File: src/rtl/tama_pkg.sv
// Shared definitions for the care-action path: action bit indices, menu states
// and small helpers reused by the controller and the downstream stats block.
package tama_pkg;

    localparam logic [2:0] ACT_FEED       = 3'd0;
    localparam logic [2:0] ACT_PLAY_HAPPY = 3'd1;
    localparam logic [2:0] ACT_HEAL       = 3'd2;
    localparam logic [2:0] ACT_CLEAN      = 3'd3;
    localparam logic [2:0] ACT_PLAY       = 3'd4;
    localparam logic [2:0] ACT_SOCIAL     = 3'd5;
    localparam int         NUM_ACTIONS    = 6;

    typedef enum logic [1:0] {
        IDLE     = 2'd0,
        SELECT   = 2'd1,
        FIRE     = 2'd2,
        COOLDOWN = 2'd3
    } state_t;

    function automatic logic [7:0] action_onehot(input logic [2:0] idx);
        logic [7:0] vec;
        vec = 8'd0;
        if (idx < 3'(NUM_ACTIONS)) begin
            vec[idx] = 1'b1;
        end else begin
            vec = 8'd0;
        end
        return vec;
    endfunction

    function automatic logic [2:0] next_action(input logic [2:0] idx);
        logic [2:0] nxt;
        if (idx >= 3'(NUM_ACTIONS - 1)) begin
            nxt = 3'd0;
        end else begin
            nxt = idx + 3'd1;
        end
        return nxt;
    endfunction

endpackage

File: src/rtl/btn_debounce.sv
// One push-button: 2-FF synchroniser, stability counter and a single-cycle
// pulse on the debounced rising edge.
module btn_debounce #(
    parameter int DEBOUNCE_CYCLES = 16
) (
    input  logic clk,
    input  logic reset,
    input  logic btn_raw,
    output logic press
);

    localparam int               CNT_W    = $clog2(DEBOUNCE_CYCLES + 1);
    localparam logic [CNT_W-1:0] CNT_LAST = CNT_W'(DEBOUNCE_CYCLES - 1);

    logic             sync1_r;
    logic             sync2_r;
    logic             level_r;
    logic             press_r;
    logic [CNT_W-1:0] cnt_r;

    // Synchronise, then flip the level only after an unbroken run of differing samples.
    always_ff @(posedge clk) begin
        if (reset) begin
            sync1_r <= 1'b0;
            sync2_r <= 1'b0;
            level_r <= 1'b0;
            press_r <= 1'b0;
            cnt_r   <= {CNT_W{1'b0}};
        end else begin
            sync1_r <= btn_raw;
            sync2_r <= sync1_r;
            if (sync2_r == level_r) begin
                cnt_r   <= {CNT_W{1'b0}};
                press_r <= 1'b0;
            end else if (cnt_r == CNT_LAST) begin
                level_r <= sync2_r;
                cnt_r   <= {CNT_W{1'b0}};
                press_r <= sync2_r;
            end else begin
                cnt_r   <= cnt_r + CNT_W'(1);
                press_r <= 1'b0;
            end
        end
    end

    assign press = press_r;

endmodule

File: src/rtl/action_controller.sv
// Menu front end for the stats block: debounced buttons drive a browse/confirm
// FSM that emits one-cycle one-hot action pulses, guarded by an energy check.
module action_controller
    import tama_pkg::*;
#(
    parameter int DEBOUNCE_CYCLES = 16,
    parameter int COOLDOWN_CYCLES = 64,
    parameter int IDLE_TIMEOUT    = 4096,
    parameter int PLAY_ENERGY_MIN = 5
) (
    input  logic       clk,
    input  logic       reset,
    input  logic       btn_next,
    input  logic       btn_ok,
    input  logic       btn_back,
    input  logic [3:0] energy,
    output logic [7:0] actions,
    output logic [2:0] menu_sel,
    output logic       menu_open,
    output logic       busy,
    output logic       reject
);

    localparam int            CD_W    = $clog2(COOLDOWN_CYCLES + 1);
    localparam int            TO_W    = $clog2(IDLE_TIMEOUT + 1);
    localparam logic [CD_W-1:0] CD_LAST = CD_W'(COOLDOWN_CYCLES - 1);
    localparam logic [TO_W-1:0] TO_LAST = TO_W'(IDLE_TIMEOUT - 1);

    logic            next_press_s, ok_press_s, back_press_s;
    logic            ev_next_s, ev_ok_s, ev_back_s, any_press_s, ok_allowed_s;
    state_t          state_r, state_next_s;
    logic [2:0]      menu_sel_r, sel_next_s;
    logic [CD_W-1:0] cd_cnt_r, cd_next_s;
    logic [TO_W-1:0] to_cnt_r, to_next_s;
    logic            reject_next_s;
    logic [7:0]      actions_r;
    logic            menu_open_r, busy_r, reject_r;

    btn_debounce #(.DEBOUNCE_CYCLES(DEBOUNCE_CYCLES)) u_db_next (
        .clk(clk), .reset(reset), .btn_raw(btn_next), .press(next_press_s));
    btn_debounce #(.DEBOUNCE_CYCLES(DEBOUNCE_CYCLES)) u_db_ok (
        .clk(clk), .reset(reset), .btn_raw(btn_ok), .press(ok_press_s));
    btn_debounce #(.DEBOUNCE_CYCLES(DEBOUNCE_CYCLES)) u_db_back (
        .clk(clk), .reset(reset), .btn_raw(btn_back), .press(back_press_s));

    // Simultaneous events: back wins over ok, ok over next; the losers are dropped.
    assign ev_back_s    = back_press_s;
    assign ev_ok_s      = ok_press_s & ~back_press_s;
    assign ev_next_s    = next_press_s & ~ok_press_s & ~back_press_s;
    assign any_press_s  = next_press_s | ok_press_s | back_press_s;
    assign ok_allowed_s = !((menu_sel_r == ACT_PLAY) && (energy < 4'(PLAY_ENERGY_MIN)));

    // Next-state, selection, counters and reject decision.
    always_comb begin
        state_next_s  = state_r;
        sel_next_s    = menu_sel_r;
        cd_next_s     = cd_cnt_r;
        to_next_s     = to_cnt_r;
        reject_next_s = 1'b0;
        case (state_r)
            IDLE: begin
                cd_next_s = {CD_W{1'b0}};
                to_next_s = {TO_W{1'b0}};
                if (ev_ok_s || ev_next_s) begin
                    state_next_s = SELECT;
                end else begin
                    state_next_s = IDLE;
                end
            end
            SELECT: begin
                cd_next_s = {CD_W{1'b0}};
                if (any_press_s) begin
                    to_next_s = {TO_W{1'b0}};
                end else if (to_cnt_r != TO_LAST) begin
                    to_next_s = to_cnt_r + TO_W'(1);
                end else begin
                    to_next_s = to_cnt_r;
                end
                if (ev_back_s) begin
                    state_next_s = IDLE;
                end else if (ev_ok_s) begin
                    if (ok_allowed_s) begin
                        state_next_s = FIRE;
                    end else begin
                        state_next_s  = SELECT;
                        reject_next_s = 1'b1;
                    end
                end else if (ev_next_s) begin
                    sel_next_s = next_action(menu_sel_r);
                end else if (to_cnt_r == TO_LAST) begin
                    state_next_s = IDLE;
                end else begin
                    state_next_s = SELECT;
                end
            end
            FIRE: begin
                state_next_s = COOLDOWN;
                cd_next_s    = {CD_W{1'b0}};
            end
            COOLDOWN: begin
                if (cd_cnt_r == CD_LAST) begin
                    state_next_s = SELECT;
                    cd_next_s    = {CD_W{1'b0}};
                    to_next_s    = {TO_W{1'b0}};
                end else begin
                    cd_next_s = cd_cnt_r + CD_W'(1);
                end
            end
            default: begin
                state_next_s = IDLE;
                cd_next_s    = {CD_W{1'b0}};
                to_next_s    = {TO_W{1'b0}};
            end
        endcase
    end

    // State, counters and outputs; outputs are decoded from the next state so they line up with it.
    always_ff @(posedge clk) begin
        if (reset) begin
            state_r     <= IDLE;
            menu_sel_r  <= 3'd0;
            cd_cnt_r    <= {CD_W{1'b0}};
            to_cnt_r    <= {TO_W{1'b0}};
            actions_r   <= 8'd0;
            menu_open_r <= 1'b0;
            busy_r      <= 1'b0;
            reject_r    <= 1'b0;
        end else begin
            state_r     <= state_next_s;
            menu_sel_r  <= sel_next_s;
            cd_cnt_r    <= cd_next_s;
            to_cnt_r    <= to_next_s;
            actions_r   <= (state_next_s == FIRE) ? action_onehot(sel_next_s) : 8'd0;
            menu_open_r <= (state_next_s != IDLE);
            busy_r      <= (state_next_s == FIRE) || (state_next_s == COOLDOWN);
            reject_r    <= reject_next_s;
        end
    end

    assign actions   = actions_r;
    assign menu_sel  = menu_sel_r;
    assign menu_open = menu_open_r;
    assign busy      = busy_r;
    assign reject    = reject_r;

endmodule

File: config.mk
export PLATFORM = ihp-sg13g2
export DESIGN_NAME = action_controller
export DESIGN_NICKNAME = d
export VERILOG_FILES = /design/src/rtl/tama_pkg.sv /design/src/rtl/btn_debounce.sv /design/src/rtl/action_controller.sv
export SDC_FILE = /design/constraint.sdc
export NUM_CORES = 1
export LEC_CHECK = 0
export BUFFER_PORTS_ARGS = -buffer_cell sg13g2_buf_2
export CAP_MARGIN = 30
export CORE_UTILIZATION = 53
export DETAILED_ROUTE_END_ITERATION = 8
export GPL_TIMING_DRIVEN = 0
export PLACE_DENSITY_LB_ADDON = 0.08
export SYNTH_ARGS = -nofsm -noshare
export SYNTH_HDL_FRONTEND = slang
export SYNTH_SLANG_ARGS = --single-unit
File: constraint.sdc
create_clock -name clk -period 1.03 [get_ports clk]
set_input_delay 0.103 -clock clk [delete_from_list [all_inputs] [get_ports clk]]
set_output_delay 0.103 -clock clk [all_outputs]
set_load 0.1 [all_outputs]
## Yosys cells after proc, flatten, opt, wreduce, memory -nomap -nowiden

Index checks and enable logic that the tools add are counted.

- Output and inout port bits: 14
- Bits of input ports: 9
- Flip-flop bits (word level): 63

- Muxes and demuxes: 22
- Add/subtract/negate cells: 6
- $lt $le $gt $ge: 5
- Reduce and logical (&&, ||, !) cells: 20
- Bitwise operators: 17
- Equal/unequal tests: 17

Operator list:

| operator | count |
|---|---|
| 2-to-1 mux 13 bit | 3 |
| one-hot mux 13 bit (3 select lines) | 1 |
| OR reduction 3 bit | 8 |
| adder 5 x 1 -> 5 bit, second input constant | 3 |
| equality test 5 x 4 -> 1 bit, second input constant | 3 |
| 2-to-1 mux 3 bit | 5 |
| one-hot mux 7 bit (2 select lines) | 1 |
| adder 13 x 1 -> 13 bit, second input constant | 1 |
| equality test 13 x 12 -> 1 bit, second input constant | 1 |
| != test 13 x 12 -> 1 bit, second input constant | 1 |
| NOT 1 bit | 12 |
| 2-to-1 mux 2 bit | 5 |
| equality test 2 bit, second input constant | 4 |
| one-hot mux 2 bit (4 select lines) | 1 |
| adder 7 x 1 -> 7 bit, second input constant | 1 |
| equality test 7 x 6 -> 1 bit, second input constant | 1 |
| 2-to-1 mux 7 bit | 1 |
| AND reduction 2 bit | 3 |
| less-than comparator 3 x 4 -> 1 bit, second input constant | 1 |
| less-than comparator 4 x 3 -> 1 bit, second input constant | 1 |
| 2-to-1 mux 1 bit | 4 |
| OR reduction 4 bit | 1 |
| adder 3 x 1 -> 3 bit, second input constant | 1 |
| bitwise AND 1 bit | 3 |
| other kinds (16) | 21 |

## Logic depth before layout (Yosys ltp)

Gate-level depths: netlist of run 1.

- Depth after elaboration: 11
- Gate-level depth with buffers: 8

## Cells and area by module

From an unflattened synthesis of run 1, not the netlist that was laid out.

- Cell total of the unflattened synthesis: 290
- Area, all modules: 5198.2 sq um

By module, submodules not included:

| module | instances | cells an instance | area an instance (sq um) |
|---|---|---|---|
| action_controller | 1 | 194 | 3200.5 |
| btn_debounce | 3 | 32 | 665.9 |

## Least setup slack after synthesis of run 1

No wires, ideal clock.

- Path type: register to register
- From: register state_r[1]
- To: register to_cnt_r[6]
- Required time: 0.892 ns
- Slack: -0.251 ns
- Buffers on the path: 1
- Arrival time: 1.143 ns
- Cell stages (with the launch flop): 7
- Cell sequence: dfrbpq_1 > nand2b_1 > nor4_2 > and3_1 > buf_8 > nor2_2 > a221oi_1

- Word-level cells in the longest chain between the ends: 3
- Elaborated cells between the ends (all ways): 8
- Those cells by class: eq/ne (4); mux (1); reduce/logical (3)

RTL lines:

| element | line | text |
|---|---|---|
| from (decl) | action_controller.sv:31 | `state_t state_r, state_next_s;` |
| from (signal assigned) | action_controller.sv:129 | `state_r <= state_next_s;` |
| equality test 2 x 1 -> 1 bit (tied with other cells) | action_controller.sv:60 | `case (state_r)` |
| != test 3 bit (no line) (tied with other cells) | -- |  |
| AND reduction 3 bit (no line) | -- |  |
| to (signal assigned) | action_controller.sv:123 | `to_cnt_r <= {TO_W{1'b0}};` |
| to (signal assigned) | action_controller.sv:132 | `to_cnt_r <= to_next_s;` |
| to (decl) | action_controller.sv:34 | `logic [TO_W-1:0] to_cnt_r, to_next_s;` |

Several ways; a longest one is shown, not always the timed one.
A chain may end at the register's enable or synchronous reset.

## Final worst setup path of run 1

- From: register state_r[1]
- To: register to_cnt_r[9]

The elaborated chain is that of the path after synthesis.

==> results of run 1 <==
## layout make-up
class,count,area [um^2]
plain buffers,11,161
fillers,432,2650
multi-input cells,204,2080
flip-flops and latches,62,3070
clock inverters,2,10.9
clock buffers,27,464
repair buffers,84,802
inverters,11,61.7
tie cells,64,464
## worst paths after layout
kind,end,slack [ns]
setup / recovery,to_cnt_r[9]$_SDFFE_PP0P_,-0.12
hold / removal,u_db_back.press$_SDFF_PP0_,0.05
setup reg to reg,to_cnt_r[9]$_SDFFE_PP0P_,-0.12
hold reg to reg,u_db_back.sync2_r$_SDFF_PP0_,0.26
## repair_timing
action / 4_1_cts / 5_1_grt
hold endpoints to repair: 4 / 0
endpoints found under the setup margin: 22 / 26
setup buffers: 35 / 15
pin swaps: 17 / 12
gates resized for setup: 28 / 14
hold buffers: 4 / 0
## cells in the mapped netlist, types with 4 or more instances
master | instances | area [um^2]
and3_1 | 4 | 50.8
nand2_1 | 25 | 181
nand2b_1 | 8 | 72.6
nand4_1 | 6 | 65.3
xor2_1 | 11 | 160
nor4_1 | 4 | 43.5
buf_1 | 4 | 29.0
o21ai_1 | 18 | 163
and2_1 | 6 | 54.4
nand3b_1 | 4 | 50.8
and4_1 | 8 | 116
a21oi_1 | 21 | 191
a22oi_1 | 4 | 43.4
nor2b_1 | 11 | 99.8
inv_1 | 11 | 59.9
xnor2_1 | 9 | 131
buf_2 | 4 | 36.3
nand3_1 | 9 | 81.6
dfrbpq_1 | 62 | 3040
nor3_1 | 12 | 109
nor2_1 | 31 | 225
## power groups by stage
stage	Clock (uW)	Sequential, uW	Combinational [uW]
2_1_floorplan	0	3320	46.8
3_3_place_gp	0	3310	81.5
3_5_place_dp	0	3310	85.5
4_1_cts	2000	3280	95.5
5_1_grt	2120	3280	112
6_report	1960	3280	99.5
## flip-flops by register name, indices dropped and copies added, names as in the netlist, 2 cells and up
signal / flops
cd_cnt_r: 7
u_db_next.cnt_r: 5
menu_sel: 3
actions: 8
u_db_back.cnt_r: 5
u_db_ok.cnt_r: 5
state_r: 2
to_cnt_r: 13
## cell families after synthesis
kind of cell,Yosys count
compound gates,47
xor+xnor,20
buf+inv,23
flops,62
mux,2
other cells,2
simple gates,135
## metrics by stage
step                area [um^2]  worst slack (ns)  utilization, %  setup TNS (ns)
global placement           5970            -0.164            61.1           -1.73
finish                     7120            -0.123            72.9           -1.19
floorplan                  5780            -0.119               -          -0.913
global route               7120            -0.214            72.9           -3.06
CTS                        6930           -0.0905            71.0          -0.530
detailed placement         6030            -0.298            61.8           -3.62
## per-layer routing
layer | vias to the layer above | part of all wire (%) | track usage, %
Metal1 | 1332 | - | -
Metal2 | 1005 | 57 | 19.3
Metal3 | 52 | 39 | 9.48
Metal4 | 2 | 4.3 | 0.208
Metal5 | - | 0.058 | 0
==> metrics.cfg, run 1 <==
[outcome]
outcome=finished, violations left
violations=max-fanout violations, negative setup slack

[floorplanning]
core_um2=9770
io_pins=23
tap_cells=0
initial_core_util_pct=54.3
die_h_um=135
die_w_um=135
die_area_um2=18200
rows=26

[timing]
slew_headroom_pct=90.7
rsz0062_at_grt=yes
drv_fanout=1
finalMaxSlewViolations=0
fmax_ghz=0.867
worst_pin_slew_ns=0.233
fin_ws_ns=-0.123
setup_viol=21
hold_ws_ns=0.0514
period_share_pct=112
hold_viol=0
post-route-min-period_ns=1.15
finalClockSkew_ns=0.00656

[worst_setup_path]
crit_top_cell=nand2b_1
cp_top_family=simple AND/OR/NAND/NOR gates
path_cells=nand2b_1 > nor4_2 > buf_1 > buf_8 > nand2b_1 > mux2_1 > a21oi_1
r2r-start=state_r[1]$_SDFF_PP0_
critPathLaunch=state_r[1]$_SDFF_PP0_
crit_fanout=8
rr_worst_depth=7
slowest_stage=nor4_2
cp.buffers_inverters=2
cp.arrival_ns=1.35
path_class=flop to flop
cp.required_ns=1.23
max_stage_delay_ns=0.20
worst-path-stages=7
crit_path_end_kind=flop
startpoint_type=flop

[routing]
drc=0
wl_um=8600
drt-initial-drc-count=211
wl_metal4_um=369
wire_per_inst_um=18.5
vias=2391
drt-vias-per-instance=5.14
dr.pass1.iters=5
ant_nets=0
metal3_length_um=3360
drt-metal2-wl_um=4870

[power_and_ir_drop]
p_seq_share_pct=61.4
ir_drop_uv=6530
power_leakage_uw=0.212
power_density_nw_per_um2=751
intPower_uw=4590
switchingPower_uw=757
p_clk_share_pct=36.7
combPwrFrac_pct=1.9
power_uw=5350
switching_share_pct=14.2

[final_layout]
area_growth_pct=34.2
final_cell_mix=62 x tiehi, 61 x buf_1, 43 x dfrbpq_1
layoutNonFillerInstCount=465
layout.nets=464
layout_commonest_cell=tiehi
diodes=0
drive_above_1_share_pct=20.0

[cts]
cts_tree=done
clk_pin_slew_ns=0.03
cts-buffers-inserted=17
clockRootBuffer=buf_4
clk_latency_ns=0.33
cts_buffer_depth=2
cts_sinks=62
htreeDepth=4

[synthesis]
syn_area_um2=5300
ys_seq_elements=62
synth_mux_area_share_pct=0.684
yosys.area_share.simple_pct=23.7
synth_top_flop_cell=dfrbpq_1
synth_cell_types=32
synth_comb_area_leader=simple AND/OR/NAND/NOR gates
yosys_warnings=1
synth_compound_area_share_pct=8.58
synth_xor_area_share_pct=5.47
synthCells=291
syn_area_per_cell_um2=18.2
ys_seq_area_share_pct=57.3

[grt]
grt_pass1_vias=2308
grtUsageTotal_pct=6.94
grt_first_pass_wirelength_um=13800
grt_remaining_overflow=0
grt_antenna_before_repair=0
grt_max_degree=17

[placement]
hpwlAfterDp_um=5650
routabilityCongestion=0.455
dp.cells=383
io_buffers=21

[hold_path]
hp-start=reset
hold_class=primary input to flop
whs_path_depth=2

[job]
max_cap_violations=0

(Power assumes the default switching activity.)
==> inputs of run 2 (changes only) <==
ABC_AREA = 1   (was unset)
CELL_PAD_IN_SITES_DETAIL_PLACEMENT = 0   (was unset)
CELL_PAD_IN_SITES_GLOBAL_PLACEMENT = 2   (was unset)
CORE_UTILIZATION = 35   (was 53)
==> metrics.cfg, run 2 <==
[cts]
cts_buffer_depth=2  ; unchanged
cts-buffers-inserted=17  ; unchanged
cts_sinks=62  ; unchanged
clk_latency_ns=0.33  ; about the same
clockRootBuffer=buf_4  ; unchanged
htreeDepth=4  ; unchanged
clk_pin_slew_ns=0.03  ; about the same
cts_tree=done  ; unchanged

[routing]
ant_nets=0  ; unchanged
drt-initial-drc-count=45  ; was 211
wire_per_inst_um=16.0  ; was 18.5 um
vias=2228  ; was 2,391
drt-vias-per-instance=4.52  ; was 5.14
drc=0  ; unchanged
wl_um=7900  ; was 8600 um
dr.pass1.iters=4  ; was 5

[grt]
top_usage_layer=Metal2  ; unchanged
use_metal4_pct=0  ; was 0.208%
metal2_usage_pct=12.1  ; was 19.3%
grt_pass1_vias=2310  ; was 2,308
grtUsageTotal_pct=4.80  ; was 6.94%
grt_use_metal3_pct=7.58  ; was 9.48%
grt_first_pass_wirelength_um=13000  ; was 13,800 um
grt_remaining_overflow=0  ; unchanged
grt_max_degree=17  ; unchanged
grt_antenna_before_repair=0  ; unchanged

[worst_setup_path]
crit_path_end_kind=flop  ; unchanged
cp.buffers_inverters=4  ; was 2
cp.required_ns=1.23  ; about the same
path_cells=nand3_1 > buf_1 > nor3_2 > nand4_1 > buf_4 > nor3_2 > nand4_1 > nand2b_2 > nand2_2 > buf_8 > buf_16 > nand2_2 > a21oi_2  ; was nand2b_1 > nor4_2 > buf_1 > buf_8 > nand2b_1 > mux2_1 > a21oi_1
path_class=flop to flop  ; unchanged
cp_top_family=simple AND/OR/NAND/NOR gates  ; unchanged
max_stage_delay_ns=0.19  ; was 0.20 ns
r2r-start=to_cnt_r[0]$_SDFFE_PP0P_  ; was state_r[1]$_SDFF_PP0_
critPathLaunch=to_cnt_r[0]$_SDFFE_PP0P_  ; was state_r[1]$_SDFF_PP0_
cp.arrival_ns=1.71  ; was 1.35 ns
r2r_setup_slack_ns=-0.49  ; was -0.12 ns
startpoint_type=flop  ; unchanged
slowest_stage=dfrbpq_2  ; was nor4_2
crit_fanout=8  ; unchanged

[placement]
io_buffers=22  ; was 21
hpwlAfterDp_um=5460  ; was 5650 um
place_ws_ns=-0.872  ; was -0.298 ns
placed_area_um2=5890  ; was 6030 um^2
routabilityCongestion=0.468  ; was 0.455

[synthesis]
synth_common_cells=62 x dfrbpq_1, 60 x inv_1, 46 x nor2_1  ; was 62 x dfrbpq_1, 31 x nor2_1, 25 x nand2_1
syn_area_per_cell_um2=15.9  ; was 18.2 um^2
yosys_warnings=1  ; unchanged
syn_area_um2=5160  ; was 5300 um^2
synth_cell_types=23  ; was 32
synth_top_flop_cell=dfrbpq_1  ; unchanged
ys_seq_elements=62  ; unchanged
yosys.area.top_type_share_pct=58.8  ; was 57.3%
post-synth-top-count-cell=dfrbpq_1  ; unchanged
synthTopCellsByArea=dfrbpq_1 59%, nor2_1 6.5%, inv_1 6.3%  ; was dfrbpq_1 57%, nor2_1 4.2%, a21oi_1 3.6%
ys_seq_area_share_pct=58.8  ; was 57.3%
yosysTopAreaCell=dfrbpq_1  ; unchanged
synthCells=324  ; was 291

[timing]
finalClockSkew_ns=0.00353  ; was 0.00656 ns
hold_viol=0  ; unchanged
period_share_pct=147  ; was 112%
rsz0062_at_grt=yes  ; unchanged
drv_fanout=1  ; unchanged
slew_headroom_pct=89.2  ; was 90.7%
finalMaxSlewViolations=0  ; unchanged
fmax_ghz=0.660  ; was 0.867 GHz
post-route-min-period_ns=1.52  ; was 1.15 ns
worst_pin_slew_ns=0.270  ; was 0.233 ns
setup_viol=22  ; was 21
fin_ws_ns=-0.486  ; was -0.123 ns
fin_setup_tns_ns=-6.81  ; was -1.19 ns

[final_layout]
top_register=to_cnt_r  ; unchanged
layout.nets=489  ; was 464
utilization_pct=49.6  ; was 72.9%
layout_commonest_cell=tiehi  ; unchanged
drive_above_1_share_pct=28.6  ; was 20.0%
diodes=0  ; unchanged
area_growth_pct=36.2  ; was 34.2%
final_area_um2=7030  ; was 7120 um^2
final_cell_mix=62 x tiehi, 60 x buf_1, 51 x inv_1, 51 x dfrbpq_1, 30 x nand2_2  ; was 62 x tiehi, 61 x buf_1, 43 x dfrbpq_1
largest_reg_flops=13  ; unchanged

[floorplanning]
die_area_um2=24500  ; was 18,200 um^2
die_h_um=156  ; was 135 um
rows=31  ; was 26
core_um2=14200  ; was 9770 um^2
initial_core_util_pct=36.4  ; was 54.3%
tap_cells=0  ; unchanged
die_w_um=156  ; was 135 um
io_pins=23  ; unchanged

[hold_path]
hp-start=reset  ; unchanged
hold_class=primary input to flop  ; unchanged

[power_and_ir_drop]
ir_drop_uv=16700  ; was 6530 uV
power_density_nw_per_um2=769  ; was 751 nW/um^2
power_uw=5410  ; was 5350 uW
power_leakage_uw=0.474  ; was 0.212 uW

[job]
max_cap_violations=0  ; unchanged

[outcome]
violations=max-fanout violations, negative setup slack  ; unchanged
outcome=finished, violations left  ; unchanged

==> run 2: routing by layer <==
layer / wire length (um) / up-vias
Metal1: - / 1319
Metal2: 4670 / 903
Metal3: 3200 / 6
Metal4: 26 / 0
Metal5: 0 / -
==> run 2: power by group <==
group	total, uW	switching, uW	internal [uW]
Clock	2040	722	1310
Sequential	3280	4.24	3270
Combinational	96.4	68.3	28.0
==> run 2: cell families after synthesis <==
family | share of synthesized area [%]
compound gates | 7.38
simple gates | 25.3
flops | 58.8
buf+inv | 7.35
other cells | 0.281
xor+xnor | 0.844
==> run 2: cell type report <==
cell class	count	area (um^2)
Buffer	5	52.6
Clock inverter	2	10.9
Inverter	60	354
Timing Repair Buffer	75	666
Tie cell	64	464
Multi-Input combinational cell	195	1940
Sequential cell	62	3060
Fill cell	866	7140
Clock buffer	30	486
==> run 2: path summary, 6_finish.rpt <==
path,end,depth (start not counted)
worst max-delay path,to_cnt_r[1]$_SDFFE_PP0P_,13
worst min register to register,u_db_next.sync2_r$_SDFF_PP0_,1
worst max register to register,to_cnt_r[1]$_SDFFE_PP0P_,13
worst min-delay path,to_cnt_r[2]$_SDFFE_PP0P_,3
==> run 2: worst min-delay path: stages <==
cell     delay (ns)
buf_2          0.06
buf_1          0.11
a21oi_2        0.04
==> run 2: repair_timing <==
| action | CTS | global route |
|---|---|---|
| setup buffers | 68 | 21 |
| resized for setup | 29 | 34 |
| setup endpoints to repair | 28 | 38 |
| hold buffers | 3 | 0 |
| hold endpoints to repair | 3 | 0 |
| pin swaps | 9 | 19 |
==> run 2: through the flow <==
stage | cells | hold WS (ns)
2_1_floorplan | 386 | 0.193
3_3_place_gp | 408 | 0.249
3_5_place_dp | 413 | 0.251
4_1_cts | 474 | 0.0223
5_1_grt | 493 | 0.0255
6_report | 493 | 0.0260
==> inputs of run 3 (changes only) <==
CORE_MARGIN = 22   (was unset)
CTS_BUF_LIST = sg13g2_buf_4 sg13g2_buf_8 sg13g2_buf_16   (was unset)
TNS_END_PERCENT = 5   (was unset)
==> metrics.cfg, run 3 (synthesized netlist as in run 2, its figures left out) <==
[final_layout]
largest_reg_flops=13  ; unchanged
top_register=to_cnt_r  ; unchanged
area_growth_pct=36.8  ; was 36.2%
layout.nets=472  ; was 489
drive_above_1_share_pct=19.4  ; was 28.6%
final_area_um2=7060  ; was 7030 um^2
final_cell_mix=62 x tiehi, 59 x inv_1, 58 x dfrbpq_1  ; was 62 x tiehi, 60 x buf_1, 51 x inv_1, 51 x dfrbpq_1, 30 x nand2_2
diodes=0  ; unchanged
layout_commonest_cell=tiehi  ; unchanged
layoutNonFillerInstCount=463  ; was 493
utilization_pct=49.8  ; was 49.6%

[floorplanning]
core_um2=14200  ; unchanged
initial_core_util_pct=36.4  ; unchanged
die_w_um=165  ; was 156 um
tap_cells=0  ; unchanged
die_area_um2=27400  ; was 24,500 um^2
die_h_um=165  ; was 156 um
io_pins=23  ; unchanged
rows=31  ; unchanged

[worst_setup_path]
cp.required_ns=1.37  ; was 1.23 ns
cp.arrival_ns=1.80  ; was 1.71 ns
timing.rr.end=menu_open$_SDFF_PP0_  ; was to_cnt_r[1]$_SDFFE_PP0P_
cp_top_family=simple AND/OR/NAND/NOR gates  ; unchanged
cp.buffers_inverters=3  ; was 4
r2r-start=to_cnt_r[0]$_SDFFE_PP0P_  ; unchanged
startpoint_type=flop  ; unchanged
slowest_stage=dfrbpq_2  ; unchanged
crit_path_end_kind=flop  ; unchanged
path_class=flop to flop  ; unchanged
r2r_setup_slack_ns=-0.43  ; was -0.49 ns
crit_fanout=2  ; was 8
max_stage_delay_ns=0.19  ; about the same
rr_worst_depth=14  ; was 13
path_cells=nand3_1 > nor3_2 > nand4_1 > nor3_2 > nand4_1 > buf_1 > buf_1 > buf_1 > nand2_1 > nand2_1 > nand2_1 > nand2_2 > nand2_2 > nand2_2  ; was nand3_1 > buf_1 > nor3_2 > nand4_1 > buf_4 > nor3_2 > nand4_1 > nand2b_2 > nand2_2 > buf_8 > buf_16 > nand2_2 > a21oi_2

[hold_path]
hold_class=primary input to flop  ; unchanged
whs_path_depth=3  ; unchanged
hp-start=btn_next  ; was reset
hold-path-endpoint=u_db_next.sync1_r$_SDFF_PP0_  ; was to_cnt_r[2]$_SDFFE_PP0P_

[outcome]
violations=max-fanout violations, negative setup slack  ; unchanged
outcome=finished, violations left  ; unchanged

[timing]
rsz0062_at_grt=yes  ; unchanged
slew_headroom_pct=87.0  ; was 89.2%
drv_fanout=1  ; unchanged
period_share_pct=142  ; was 147%
setup_viol=28  ; was 22
finalClockSkew_ns=0.00428  ; was 0.00353 ns
fmax_ghz=0.683  ; was 0.660 GHz
hold_viol=0  ; unchanged
post-route-min-period_ns=1.46  ; was 1.52 ns
fin_ws_ns=-0.435  ; was -0.486 ns
worst_pin_slew_ns=0.326  ; was 0.270 ns
finalMaxSlewViolations=0  ; unchanged

[grt]
grt_first_pass_wirelength_um=13400  ; was 13,000 um
grt_remaining_overflow=0  ; unchanged
grt_pass1_vias=2313  ; was 2,310
grtUsageTotal_pct=4.46  ; was 4.80%
grt_antenna_before_repair=0  ; unchanged
grt_max_degree=17  ; unchanged

[cts]
clockRootBuffer=buf_4  ; unchanged
cts_buffer_depth=2  ; unchanged
clk_pin_slew_ns=0.03  ; about the same
htreeDepth=4  ; unchanged
cts_tree=done  ; unchanged
clk_latency_ns=0.45  ; was 0.33 ns
cts-buffers-inserted=17  ; unchanged
cts_sinks=62  ; unchanged

[placement]
hpwlAfterDp_um=5640  ; was 5460 um
placed_area_um2=5850  ; was 5890 um^2
io_buffers=22  ; unchanged
dp.cells=413  ; unchanged
routabilityCongestion=0.471  ; was 0.468

[routing]
wire_per_inst_um=17.1  ; was 16.0 um
ant_nets=0  ; unchanged
drc=0  ; unchanged
wl_um=7910  ; was 7900 um
vias=2178  ; was 2,228
drt-vias-per-instance=4.70  ; was 4.52
dr.pass1.iters=4  ; unchanged
drt-initial-drc-count=62  ; was 45

[job]
max_cap_violations=0  ; unchanged

[power_and_ir_drop]
power_density_nw_per_um2=938  ; was 769 nW/um^2
power_leakage_uw=0.489  ; was 0.474 uW
ir_drop_uv=22600  ; was 16,700 uV

run 3: worst max path at each step:
stage,slack [ns],cells after the start,to,startpoint
final,-0.43,14,menu_open$_SDFF_PP0_,to_cnt_r[0]$_SDFFE_PP0P_
after global routing,-0.61,11,to_cnt_r[1]$_SDFFE_PP0P_,to_cnt_r[0]$_SDFFE_PP0P_
after CTS,-0.50,11,to_cnt_r[0]$_SDFFE_PP0P_,to_cnt_r[1]$_SDFFE_PP0P_
after detailed placement,-0.89,11,to_cnt_r[0]$_SDFFE_PP0P_,to_cnt_r[0]$_SDFFE_PP0P_
after global placement,-0.61,10,to_cnt_r[10]$_SDFFE_PP0P_,to_cnt_r[0]$_SDFFE_PP0P_
after floorplan,-0.34,10,to_cnt_r[0]$_SDFFE_PP0P_,to_cnt_r[1]$_SDFFE_PP0P_
run 3: worst register-to-register path: stages (launching register included):
cell	delay [ns]
dfrbpq_2	0.19
nand3_1	0.12
nor3_2	0.11
nand4_1	0.17
nor3_2	0.12
nand4_1	0.15
buf_1	0.10
buf_1	0.06
buf_1	0.06
nand2_1	0.04
nand2_1	0.05
nand2_1	0.04
nand2_2	0.05
nand2_2	0.04
nand2_2	0.05
run 3: power breakdown:
| group | switching [uW] | internal [uW] |
|---|---|---|
| sequential | 4.22 | 3270 |
| combinational | 70.5 | 38.6 |
| clock | 866 | 2370 |
run 3: layout make-up:
class                      instances  area, um^2
clock buffer                      17         740
timing repair buffer              58         626
buffer                             5        52.6
multi-input combinational        195        1790
clock inverter                     2        10.9
fill                             811        7110
inverter                          60         332
sequential                        62        3040
tie                               64         464
run 3: per-layer routing:
| metal | up-vias | global-route usage (%) | wire [um] |
|---|---|---|---|
| Metal5 | - | 0 | 0 |
| Metal4 | 0 | 0 | 12 |
| Metal3 | 6 | 6.72 | 3340 |
| Metal2 | 896 | 11.7 | 4550 |
| Metal1 | 1276 | - | - |
run 3: what timing repair did:
action	CTS	global route
hold endpoints to repair	13	0
gates resized for setup	18	15
setup buffers	24	3
hold buffers	8	0
endpoints found under the setup margin	31	46
pin swaps	6	6
run 3: per-stage QoR:
step                      setup TNS (ns)  total power (uW)  setup WS (ns)  hold slack [ns]
after global placement            -10.67              3390         -0.614            0.248
after detailed placement          -13.04              3400         -0.885            0.250
after global routing              -12.88              6830         -0.614            0.140
after floorplan                    -6.46              3370         -0.342            0.193
after CTS                          -9.00              6700         -0.498            0.159
final                              -7.81              6620         -0.435            0.176
